**src/rtl/hada_abs_signum_pipe.sv**
```systemverilog
// hada_abs_signum_pipe: streaming |a| / signum(a) for any WIDTH, signed or
// unsigned per transaction, with a STAGES-deep valid/ready pipeline.
//
// Build option: define HADA_ABS_SAT_EN to make abs of the most-negative
// signed value return max positive (0 followed by ones). Left undefined,
// that case wraps to the input value, matching plain two's-complement
// negation. out_ovf is raised in both builds.
//
// Handshake: a word moves on a rising edge when valid & ready are both
// high on that side. Once out_valid rises, out_data/out_ovf hold until the
// consumer takes them. in_ready is a combinational chain back from
// out_ready through the stage valid bits (no skid buffer).
module hada_abs_signum_pipe #(
  parameter int WIDTH  = 32,
  parameter int STAGES = 2,
  parameter int CNT_W  = 16
) (
  input  logic             clk,
  input  logic             rst_n,
  input  logic             in_valid,
  output logic             in_ready,
  input  logic [WIDTH-1:0] in_data,
  input  logic             in_op,
  input  logic             in_signed,
  output logic             out_valid,
  input  logic             out_ready,
  output logic [WIDTH-1:0] out_data,
  output logic             out_ovf,
  output logic [CNT_W-1:0] ovf_cnt
);

  localparam logic [WIDTH-1:0] MIN_NEG = {1'b1, {(WIDTH-1){1'b0}}};
  localparam logic [WIDTH-1:0] MAX_POS = ~MIN_NEG;
  localparam logic [WIDTH-1:0] ONE     = WIDTH'(1);
  localparam logic [CNT_W-1:0] CNT_MAX = '1;

  logic [STAGES-1:0] r_vld;
  logic [STAGES-1:0] r_ovf;
  logic [WIDTH-1:0]  r_data [STAGES];
  logic [CNT_W-1:0]  r_cnt;

  logic [STAGES-1:0] w_en;
  logic              w_neg;
  logic              w_is_min;
  logic [WIDTH-1:0]  w_res;
  logic              w_ovf;
  logic              w_out_xfer;

  // Per-stage load enable: a stage loads when empty or when its content
  // moves downstream this cycle; evaluated from the output end backwards.
  always_comb begin
    logic v_take;
    v_take = out_ready;
    w_en   = '0;
    for (int k = STAGES - 1; k >= 0; k--) begin
      v_take  = ~r_vld[k] | v_take;
      w_en[k] = v_take;
    end
  end

  // Stage-0 arithmetic: abs or signum of the incoming operand.
  always_comb begin
    w_neg    = in_signed & in_data[WIDTH-1];
    w_is_min = (in_data == MIN_NEG);
    w_res    = '0;
    w_ovf    = 1'b0;
    if (!in_op) begin
      if (w_neg) begin
        if (w_is_min) begin
          w_ovf = 1'b1;
`ifdef HADA_ABS_SAT_EN
          w_res = MAX_POS;
`else
          w_res = in_data;
`endif
        end else begin
          w_res = ~in_data + ONE;
        end
      end else begin
        w_res = in_data;
      end
    end else begin
      if (in_data == '0) begin
        w_res = '0;
      end else if (w_neg) begin
        w_res = '1;
      end else begin
        w_res = ONE;
      end
    end
  end

  // Pipeline registers: stage 0 takes the computed result, later stages
  // shift the previous stage forward; reset drops everything in flight.
  always_ff @(posedge clk) begin
    if (!rst_n) begin
      r_vld <= '0;
      r_ovf <= '0;
      for (int k = 0; k < STAGES; k++) begin
        r_data[k] <= '0;
      end
    end else begin
      if (w_en[0]) begin
        r_vld[0]  <= in_valid;
        r_ovf[0]  <= w_ovf;
        r_data[0] <= w_res;
      end
      for (int k = 1; k < STAGES; k++) begin
        if (w_en[k]) begin
          r_vld[k]  <= r_vld[k-1];
          r_ovf[k]  <= r_ovf[k-1];
          r_data[k] <= r_data[k-1];
        end
      end
    end
  end

  assign w_out_xfer = r_vld[STAGES-1] & out_ready;

  // Saturating count of overflow results handed to the consumer.
  always_ff @(posedge clk) begin
    if (!rst_n) begin
      r_cnt <= '0;
    end else if (w_out_xfer && r_ovf[STAGES-1] && (r_cnt != CNT_MAX)) begin
      r_cnt <= r_cnt + CNT_W'(1);
    end
  end

  assign in_ready  = rst_n & w_en[0];
  assign out_valid = r_vld[STAGES-1];
  assign out_data  = r_data[STAGES-1];
  assign out_ovf   = r_ovf[STAGES-1];
  assign ovf_cnt   = r_cnt;

endmodule

```
**config.mk**
```make
export PLATFORM = ihp-sg13g2
export DESIGN_NAME = hada_abs_signum_pipe
export DESIGN_NICKNAME = d
export VERILOG_FILES = /design/src/rtl/hada_abs_signum_pipe.sv
export SDC_FILE = /design/constraint.sdc
export NUM_CORES = 1
export LEC_CHECK = 0
export ABC_AREA = 0
export ABC_CLOCK_PERIOD_IN_PS = 1500
export BUFFER_PORTS_ARGS = -buffer_cell sg13g2_buf_2
export CELL_PAD_IN_SITES_DETAIL_PLACEMENT = 0
export CELL_PAD_IN_SITES_GLOBAL_PLACEMENT = 1
export CORE_ASPECT_RATIO = 1.4
export CORE_MARGIN = 20
export CORE_UTILIZATION = 45
export CTS_CLUSTER_SIZE = 4
export DETAILED_ROUTE_END_ITERATION = 8
export GPL_ROUTABILITY_DRIVEN = 0
export PLACE_DENSITY = 0.84
export SETUP_SLACK_MARGIN = 0.4
export SLEW_MARGIN = 30
export SYNTH_ARGS = -nofsm -noshare
export SYNTH_HDL_FRONTEND = slang
export SYNTH_SLANG_ARGS = --single-unit
```
**constraint.sdc**
```tcl
create_clock -name clk -period 1.5 [get_ports clk]
set_clock_uncertainty 0.05 [all_clocks]
set_input_delay 0.075 -clock clk [delete_from_list [all_inputs] [get_ports clk]]
set_output_delay 0.075 -clock clk [all_outputs]
set_load 0.05 [all_outputs]
```
* Word level (Yosys, flattened, before mapping)
Memory sizes are Yosys's and may differ from the RTL's.
Cells that the tools add are included.
** Storage, ports and cells
- Bits in registers :: 20
- Memory bits (writable) :: 64
- Bits of input ports :: 38
- Output and inout bits :: 51
- Logic and storage cells :: 40
- Memories kept :: 1
** Memory list
- r_data :: depth 2, width 32, read ports 2, clocked after Yosys merged registers in 0, wr ports 2, RTL line 39 : logic [WIDTH-1:0] r_data [STAGES];
** Operators by class
- Add/sub/neg operators :: 2
- Equal/unequal tests :: 2
- Multiplexer cells :: 17
- Bitwise logic cells :: 10
- Reductions and logical operators :: 3
** Operators with widths (number)
- $mux 32 :: 7
- $add 32x1->32 const B :: 1
- $eq 32x32->1 const B :: 1
- $logic_not 32->1 :: 1
- $not 32->32 :: 1
- $add 16x1->16 const B :: 1
- $ne 16x16->1 const B :: 1
- $mux 1 :: 10
- $or 1x1->1 :: 4
- $and 1x1->1 :: 3
- $logic_and 1x1->1 :: 2
- $not 1->1 :: 2

* Longest topological paths before layout
Gate-level depths: netlist of run 1.
- Depth in word-level cells :: 7
- Depth in mapped cells :: 8
- Gate-level depth less buffers :: 5

* Least setup slack after synthesis of run 1
No wires, ideal clock.
- Path kind :: register -> register
- Start point :: reg r_cnt[1] (netlist: ovf_cnt[1])
- End point :: reg r_cnt[10] (netlist: ovf_cnt[10])
- Data arrival time :: 1.311 ns
- Setup slack :: 0.021 ns
- Stages on the path, launching flop included :: 9
- Period minus slack after synthesis :: 1.479 ns
- Cells stage by stage :: dfrbpq_1 > buf_2 > and3_1 > and3_1 > buf_2 > and3_1 > buf_1 > nand4_1 > mux2_1
** Between the ends
- Word-level cells in the longest chain between the ends :: 2
** RTL lines
- start, declared :: RTL line 40 : logic [CNT_W-1:0] r_cnt;
- start signal, assigned :: RTL line 125 : r_cnt <= r_cnt + CNT_W'(1);
- branches (longest 2 deep; another with $add 16x1->16)
Several ways; the timed one is not identified.
A chain may end at the register's enable or synchronous reset.

* Worst setup path after layout of run 1
- Start point :: reg r_cnt[9] (netlist: ovf_cnt[9])
- End point :: reg r_cnt[3] (netlist: ovf_cnt[3])
** Between the ends
- Word-level cells in the longest chain between the ends :: 2
** RTL lines
- $ne 16x16->1 :: RTL line 124 : end else if (w_out_xfer && r_ovf[STAGES-1] && (r_cnt != CNT_MAX)) begin
- $logic_and 1x1->1 :: RTL line 124
Every way passes these cells.

==> run summary, run 1 <==
Yosys top cell area share: 48.1%
Flop pwr share: 52.9%
Worst path slowest cell: and4_2
Die width: 157 um
Hold endpoint: r_data[0][31]
Max-Cap Viols: 0
Antenna cells: 0
Slew margin rel.: 84.2%
Vias per cell: 5.76
Clock Latency Late Sink: 0.30 ns
Switching share of power: 17.7%
Post-route ant nets: 0
RSZ-0062 raised after global routing: true
Clock buffer count from CTS: 17
Switching Power: 1.07 mW
Worst-path clk slew: 0.03 ns
CTS tree: done
CP cell instances: and4_2 > nand4_1 > o21ai_1 > buf_2 > or3_1 > a21oi_2
Most common flop cell mapped by yosys: dfrbpq_1
Worst Path Buf+Inv: 1
Total congestion overflow: 0
Sequential fraction of the synthesis area: 48.1%
Crit path capture type: register
Fmax: 0.818 GHz
Post-Syn Instances: 562
Wire per inst: 24.4 um
Critical Path RT: 1.62 ns
Distinct cell type count after synthesis: 32
Final Max Slew Viols: 0
Cell taking the most area after synthesis: dfrbpq_1
Final setup fails: 0
Synth area leaders: dfrbpq_1 (48%), buf_1 (5.6%), a22oi_1 (5.5%), o21ai_1 (4.7%), a21oi_1 (3.2%)
Clock buffer depth: 2
Core box area: 0.0184 mm^2
Setup TNS: 0 ns
DRC viols: 0
Fin cells: 796
R2R Path End: ovf_cnt[3]
Crit-path max cell delay: 0.21 ns
Die Y: 203 um
Largest net degree at the start of global routing: 17
Total placed cells including tap cells: 715
Mean Syn Cell Area: 15.2 um^2
Num rows: 42
Mapped cell area: 0.00855 mm^2
Clk root buf: buf_8
Max VDD drop: 7.78 mV
Measured slew at the worst slew-check pin: 0.395 ns
Total routed wirelength: 19400 um
Total Routing Usage GR: 8.20%
Clk pwr share: 39.0%
Antenna violations before repair: 0
Hold Startpoint: in_data[31]
CP Data Arrival Time: 1.34 ns
CP Class: register to register
Area grow syn2layout: 36.5%
Crit path max-delay family: simple AND/OR/NAND/NOR gates
Num ports: 89
DRT iter0 DRCs: 233
First-pass GRT wire length: 29600 um
DP HPWL: 14500 um
Via Count: 4583
CP max FO: 6
N_taps: 0
Critical path startpoint category: register
Combinational share of power: 8.1%
PD cells: 517 mW/mm^2
Status: complete, but fails checks
Share of cells above drive strength 1: 24.0%
H-tree levels: 4
Hold Path Stages: 3
Vias in the first global route: 4551
DRT Pass-1 Iters: 4
Starting density of the core: 46.4%
Total clock sinks: 84
Leakage: 497 nW
Worst min path class: input port to register
Failing checks: max-fanout violations
P_int: 4.97 mW
Seq cells post-synth: 84
# port buffers: 88
Die Footprint: 0.0318 mm^2
R2R cell count: 6
Yosys warning count: 1
Flop2flop setup slack: 0.28 ns
Tcrit/Tclk final: 81.5%
Crit path time final: 1.22 ns
Final nets: 824
Final Hold Viols: 0
Pins over their fanout limit: 1
Worst r2r src: ovf_cnt[9]
[registers in the layout, indices dropped and copies added (netlist names)]
signal   count
r_data      64
r_ovf        2
ovf_cnt     16
r_vld        2
[Yosys cell counts, types with 9 or more instances]
library cell / number
nor2_1: 35
nand4_1: 14
a21o_1: 13
nor3_1: 19
a22oi_1: 43
nand3_1: 27
inv_1: 46
and3_1: 11
buf_1: 66
and2_1: 12
nand2_1: 35
dfrbpq_1: 84
or3_1: 9
nor2b_1: 9
a21oi_1: 30
o21ai_1: 44
[worst max path at each step]
| stage | startpoint | endpoint | cells after the start |
|---|---|---|---|
| floorplan | ovf_cnt[1] | ovf_cnt[10] | 8 |
| global placement | in_data[12] | r_data[0][21] | 6 |
| detailed placement | in_data[12] | r_data[0][21] | 6 |
| CTS | ovf_cnt[10] | ovf_cnt[3] | 6 |
| global route | ovf_cnt[9] | ovf_cnt[4] | 6 |
| finish | ovf_cnt[9] | ovf_cnt[3] | 6 |
[logic make-up after synthesis]
group,share of synthesized area (%)
buf+inv,9.50
other cells,0.0849
xor+xnor,1.02
mux,1.27
compound gates,16.6
simple gates,23.4
flops,48.1
[final cells by class]
class | instances | area (um^2)
tie cells | 84 | 610
fillers | 974 | 6760
clock inverters | 12 | 65.3
inverters | 46 | 256
repair buffers | 196 | 2160
multi-input cells | 357 | 3690
flip-flops and latches | 84 | 4150
clock buffers | 17 | 749
[power groups by stage]
stage	Clock (mW)	Sequential [mW]	Combinational, mW
floorplan	0	3.21	0.283
global placement	0	3.22	0.410
detailed placement	0	3.22	0.415
CTS	2.41	3.19	0.450
global route	2.50	3.20	0.536
finish	2.36	3.19	0.490
[repair_timing]
item / 4_1_cts / 5_1_grt
resized for setup: 39 / 41
pin swaps: 14 / 26
hold endpoints to repair: 10 / 0
setup buffers: 28 / 14
hold buffers: 10 / 0
endpoints found under the setup margin: 49 / 63
[placed cells by master, fill, tap and decap left out, types with 9 or more instances in the layout]
cell type,instances
dfrbpq_2,17
inv_1,57
tiehi,84
nand3_1,27
or3_1,9
buf_1,61
nand2_1,24
nand4_1,14
and3_1,9
dfrbpq_1,67
and2_1,10
a21oi_1,28
buf_16,21
a21o_1,13
nand2_2,11
a22oi_1,43
nor2_1,33
dlygate4sd3_1,10
o21ai_1,44
nor3_1,18
buf_2,100
buf_8,15
[per-stage QoR]
stage / setup WS (ns) / total power [mW] / util, % / cell area [um^2] / hold slack [ns]
finish: 0.277 / 6.04 / 63.3 / 11700 / 0.0118
CTS: 0.286 / 6.05 / 61.4 / 11300 / 0.00142
detailed placement: 0.153 / 3.64 / 53.6 / 9880 / 0.230
floorplan: 0.173 / 3.49 / - / 9250 / 0.142
global placement: 0.170 / 3.63 / 53.6 / 9880 / 0.225
global route: 0.194 / 6.23 / 63.3 / 11700 / 0.00331
[layer usage]
layer / up-vias / track usage, % / routed length, um
Metal1: 2382 / - / -
Metal4: 0 / 0.297 / 833
Metal3: 142 / 12.1 / 7900
Metal2: 2059 / 21.4 / 10700
Metal5: - / 0 / 0
[worst min-delay path, stage by stage]
cell and delay, ns:
buf_2 0.10, a21oi_1 0.09, a21oi_1 0.06
(Power assumes the default switching activity.)
==> inputs of run 2 (changes only) <==
ABC_AREA = 1   (was 0)
ABC_CLOCK_PERIOD_IN_PS = 1100   (was 1500)
CORE_UTILIZATION = 39   (was 45)
PLACE_DENSITY = 0.79   (was 0.84)
clock period = 1.1 ns   (was 1.5 ns; I/O delays follow)
==> run 2 against run 1 <==
  * Sequential power up 39%
  * Hold slack better by 0.017 ns
  * The flow finishes with violations (max-fanout violations, negative setup slack)
  * First-iteration DRC count down 50%
  * Utilization up 2.6 points
  * Setup slack worse by 0.58 ns
  * Flip-flop and latch count unchanged
  * Critical path depth up 3
  * Power up 41%
  * Final area up 14%
  * Routed wire length down 8.1%
  * Clock-buffer cell count unchanged
==> run summary, run 2 <==
Count leader, synth: nand2_1
Clock buffer depth: 2
Flop pwr share: 51.9%
Starting density of the core: 40.2%
Max-Cap Viols: 0
Vias in the first global route: 4365
Final nets: 927
Clk root buf: buf_8
Fmax: 0.712 GHz
Critical path startpoint category: register
Antenna violations before repair: 0
Via Count: 4270
DRT Pass-1 Iters: 4
Critical Path RT: 1.22 ns
Mean Syn Cell Area: 14.2 um^2
Worst setup slack after layout: -0.304 ns
Yosys top cell area share: 50.7%
Status: complete, but fails checks
DP HPWL: 13300 um
Die Y: 211 um
Yosys warning count: 1
DP Worst Slack: -0.270 ns
N_taps: 0
First-pass GRT wire length: 27200 um
Most frequent cells in the layout: buf_1 (126), o21ai_1 (84), tiehi (84)
CTS tree: done
Area grow syn2layout: 64.2%
Largest register FFs: 64
DRC viols: 0
CP Data Arrival Time: 1.53 ns
Combinational share of power: 10.5%
Seq cells post-synth: 84
Filler cell count: 996
Switching Power: 1.52 mW
CP Class: register to register
Max VDD drop: 11.2 mV
CP max FO: 4
Wire per inst: 19.9 um
Num ports: 89
Largest net degree at the start of global routing: 17
Failing checks: max-fanout violations, negative setup slack
Die width: 162 um
Die Footprint: 0.0341 mm^2
Final setup fails: 16
RSZ-0062 raised after global routing: true
Measured slew at the worst slew-check pin: 0.213 ns
Most common flop cell mapped by yosys: dfrbpq_1
Post-route ant nets: 0
Total Routing Usage GR: 7.01%
Distinct cell type count after synthesis: 28
Antenna cells: 0
P_int: 7.02 mW
Worst min path class: input port to register
GRT Metal2 Usage: 18.6%
Leakage: 559 nW
Final Max Slew Viols: 0
Final Hold Viols: 0
# port buffers: 88
Global Route Metal4 Usage: 0%
Clk pwr share: 37.6%
Vias per cell: 4.75
Num rows: 44
Switching share of power: 17.8%
Synth top cells by count: nand2_1 (125), dfrbpq_1 (84), o21ai_1 (84)
Total congestion overflow: 0
Total clock sinks: 84
Cell taking the most area after synthesis: dfrbpq_1
Mapped cell area: 0.00811 mm^2
Largest register by flop count: r_data
Grt peak-use layer: Metal2
Worst-path clk slew: 0.03 ns
Share of cells above drive strength 1: 32.6%
Core box area: 0.0202 mm^2
H-tree levels: 4
Metal3 GRT Util: 10.3%
Tcrit/Tclk final: 128%
Setup TNS: -4.31 ns
Pins over their fanout limit: 1
PD cells: 642 mW/mm^2
Crit path capture type: register
Clock Latency Late Sink: 0.30 ns
Crit path time final: 1.40 ns
DRT iter0 DRCs: 117
Commonest non-fill, non-tap cell in the layout: buf_1
Clock buffer count from CTS: 17
Synth area leaders: dfrbpq_1 (51%), nand2_1 (11%), o21ai_1 (9.4%), nor2_1 (5.1%), inv_1 (4.8%)
Post-Syn Instances: 570
Sequential fraction of the synthesis area: 50.7%
Slew margin rel.: 91.5%
Total routed wirelength: 17900 um
-- run 2: power groups by stage --
stage / Clock (mW) / Combinational, mW / Sequential, mW
2_1_floorplan: 0 / 0.434 / 4.42
3_3_place_gp: 0 / 0.613 / 4.43
3_5_place_dp: 0 / 0.621 / 4.43
4_1_cts: 3.28 / 0.795 / 4.43
5_1_grt: 3.40 / 0.974 / 4.44
6_report: 3.21 / 0.900 / 4.43
-- run 2: cells by family (layout without fill, tap and decap cells) --
logic type	after synthesis	after routing	synth area share, %
compound gates	103	103	11.7
xor+xnor	30	30	5.37
buf+inv	128	374	10.6
flops	84	84	50.7
other cells	1	84	0.0895
simple gates	224	224	21.5
-- run 2: critical path: stages, from the launching register on --
cell and delay [ns]:
dfrbpq_2 0.19, nand3_1 0.12, nor3_2 0.11, nand3_1 0.13, nor4_2 0.13, nand4_1 0.18, nand2_2 0.11, buf_2 0.11
xor2_1 0.11, nor2_1 0.04
-- run 2: routing by layer --
| layer | routed length, um | part of all wire (%) |
|---|---|---|
| Metal2 | 10400 | 58 |
| Metal3 | 7120 | 40 |
| Metal4 | 379 | 2.1 |
| Metal5 | 0 | 0 |
-- run 2: cell type report --
class	instances	area [um^2]	area share (%)
clock buffer	17	749	5.63
clock inverter	12	65.3	0.490
timing repair buffer	273	3820	28.7
multi-input combinational	357	3460	26.0
inverter	72	423	3.17
tie	84	610	4.58
sequential	84	4190	31.5
-- run 2: timing repair --
| item | CTS | global route |
|---|---|---|
| hold buffers | 10 | 0 |
| endpoints found under the hold margin | 11 | 0 |
| setup buffers | 34 | 32 |
| gates resized for setup | 198 | 77 |
| endpoints found under the setup margin | 135 | 135 |
| pin swaps | 8 | 32 |
-- run 2: metrics by stage --
stage | hold WS (ns) | instances | utilization, % | cell area [um^2] | total power [mW]
6_report | 0.0286 | 899 | 65.9 | 13300 | 8.54
5_1_grt | 0.0241 | 899 | 65.9 | 13300 | 8.82
4_1_cts | -0.0108 | 867 | 61.9 | 12500 | 8.50
3_5_place_dp | 0.210 | 794 | 50.0 | 10100 | 5.05
3_3_place_gp | 0.208 | 794 | 50.0 | 10100 | 5.04
2_1_floorplan | 0.0953 | 653 | - | 9060 | 4.85
-- run 2: path summary, 6_finish.rpt --
check | startpoint | to | slack, ns | depth (start not counted)
worst min register to register | r_data[0][22] | r_data[0][22] | 0.23 | 2
worst max register to register | ovf_cnt[2] | ovf_cnt[0] | -0.30 | 9
worst max-delay path | ovf_cnt[2] | ovf_cnt[0] | -0.30 | 9
worst min-delay path | out_ready | ovf_cnt[13] | 0.03 | 5
==> inputs of run 3 (changes only) <==
CORE_MARGIN = not set   (was 20)
PLACE_DENSITY = not set   (was 0.79)
PLACE_DENSITY_LB_ADDON = 0.05   (was not set)
==> run 3 against run 2 <==
  * The flow still finishes with violations (max-fanout violations, negative setup slack)
  * Flip-flop and latch count did not move
  * Combinational power fell by 0.8%
  * Non-clock buffer count is 13 higher
  * Sequential power is essentially flat
  * Critical path depth is the same
  * Routed wire length is 0.35% lower
  * Largest cell class unchanged
==> run summary, run 3 (same netlist as run 2, synthesis figures left out) <==
Share of cells above drive strength 1: 31.0%
R2R cell count: 9
CP Class: register to register
Core box area: 0.0202 mm^2
Num ports: 89
Vias in the first global route: 4502
Failing checks: max-fanout violations, negative setup slack
Commonest non-fill, non-tap cell in the layout: buf_1
Clk root buf: buf_8
Largest register by flop count: r_data
Worst min path class: input port to register
Clock buffer count from CTS: 17
RSZ-0062 raised after global routing: true
Area grow syn2layout: 68.0%
# port buffers: 88
Final Hold Viols: 0
Tcrit/Tclk final: 128%
Num rows: 44
Slew margin rel.: 91.9%
Filler cell count: 1017
Clock Latency Late Sink: 0.29 ns
CP Data Arrival Time: 1.52 ns
DP HPWL: 13200 um
DRT iter0 DRCs: 161
Fin cells: 912
Flop2flop setup slack: -0.31 ns
H-tree levels: 4
Largest net degree at the start of global routing: 17
Crit path from: ovf_cnt[2]
Crit path time final: 1.41 ns
Antenna cells: 0
Leakage: 539 nW
Post-DP Area: 0.0102 mm^2
Worst setup slack after layout: -0.306 ns
Starting density of the core: 40.2%
Antenna violations before repair: 0
Die Footprint: 0.0323 mm^2
Die width: 157 um
Crit path capture type: register
Vias per cell: 4.73
Wire per inst: 19.5 um
Final setup fails: 16
Final Max Slew Viols: 0
Clock buffer depth: 2
Total Routing Usage GR: 7.61%
Via Count: 4318
DRT Pass-1 Iters: 4
DRC viols: 0
Max VDD drop: 12.2 mV
Critical path startpoint category: register
PD cells: 628 mW/mm^2
Final nets: 940
Hold Startpoint: rst_n
Reg area: 0.00420 mm^2
Measured slew at the worst slew-check pin: 0.203 ns
Final Cell Area: 0.0136 mm^2
Largest register FFs: 64
Total congestion overflow: 0
Total routed wirelength: 17800 um
R2R Path End: ovf_cnt[0]
Total clock sinks: 84
Pins over their fanout limit: 1
CP Capture Point: ovf_cnt[0]
N_taps: 0
Max-Cap Viols: 0
First-pass GRT wire length: 28100 um
Most frequent cells in the layout: buf_1 (139), o21ai_1 (84), tiehi (84)
CTS tree: done
Post-route ant nets: 0
Critical Path RT: 1.22 ns
Worst-path clk slew: 0.03 ns
Multi-input gate area: 0.00341 mm^2
Die Y: 206 um
Status: complete, but fails checks
Worst r2r src: ovf_cnt[2]
Fmax: 0.711 GHz
CP max FO: 8
Total placed cells including tap cells: 804
run 3: report_power, final:
group	switching, mW	internal (mW)
clock	1.02	2.21
sequential	0.0726	4.36
combinational	0.442	0.451
total	1.54	7.01
run 3: worst min-delay path by stage:
| stage | end | slack (ns) | depth (start not counted) |
|---|---|---|---|
| finish | r_vld[0] | 0.006 | 4 |
| global placement | ovf_cnt[13] | 0.21 | 3 |
| detailed placement | ovf_cnt[13] | 0.21 | 3 |
| floorplan | ovf_cnt[3] | 0.1 | 2 |
| global route | r_vld[0] | 0.002 | 4 |
| CTS | r_vld[0] | 0.002 | 4 |
run 3: layout make-up:
type	count	share of cell area, %
sequential	84	30.8
tie	84	4.47
timing repair buffer	286	30.6
inverter	72	3.10
clock inverter	12	0.479
clock buffer	17	5.50
multi-input combinational	357	25.0
run 3: timing repair:
item | CTS | global route
pin swaps | 23 | 36
endpoints found under the setup margin | 135 | 135
hold buffers | 8 | 0
setup buffers | 50 | 21
resized for setup | 229 | 52
gates cloned | 0 | 0
hold endpoints to repair | 10 | 0
run 3: per-stage QoR:
stage	worst slack (ns)	utilization [%]	TNS (ns)	total power, mW	hold WS, ns
after global placement	-0.307	50.3	-6.57	5.05	0.211
after CTS	-0.274	64.6	-3.91	8.57	0.00206
after detailed placement	-0.276	50.3	-7.54	5.06	0.211
final	-0.306	67.5	-4.12	8.55	0.00586
after floorplan	-0.538	-	-7.69	4.85	0.0953
after global routing	-0.407	67.5	-6.00	8.85	0.00243
run 3: critical path, stage by stage, from the launching register on:
cell	delay [ns]
dfrbpq_2	0.19
nand3_1	0.12
nor3_2	0.11
nand3_1	0.12
nor4_2	0.14
nand4_1	0.17
nand2_2	0.12
buf_8	0.11
xor2_1	0.11
nor2_1	0.05
run 3: per-layer routing:
layer | vias to the layer above | routed length, um | track usage (%)
Metal1 | 2427 | - | -
Metal2 | 1825 | 10200 | 19.6
Metal4 | 0 | 325 | 0
Metal3 | 66 | 7240 | 11.6
Metal5 | - | 0 | 0
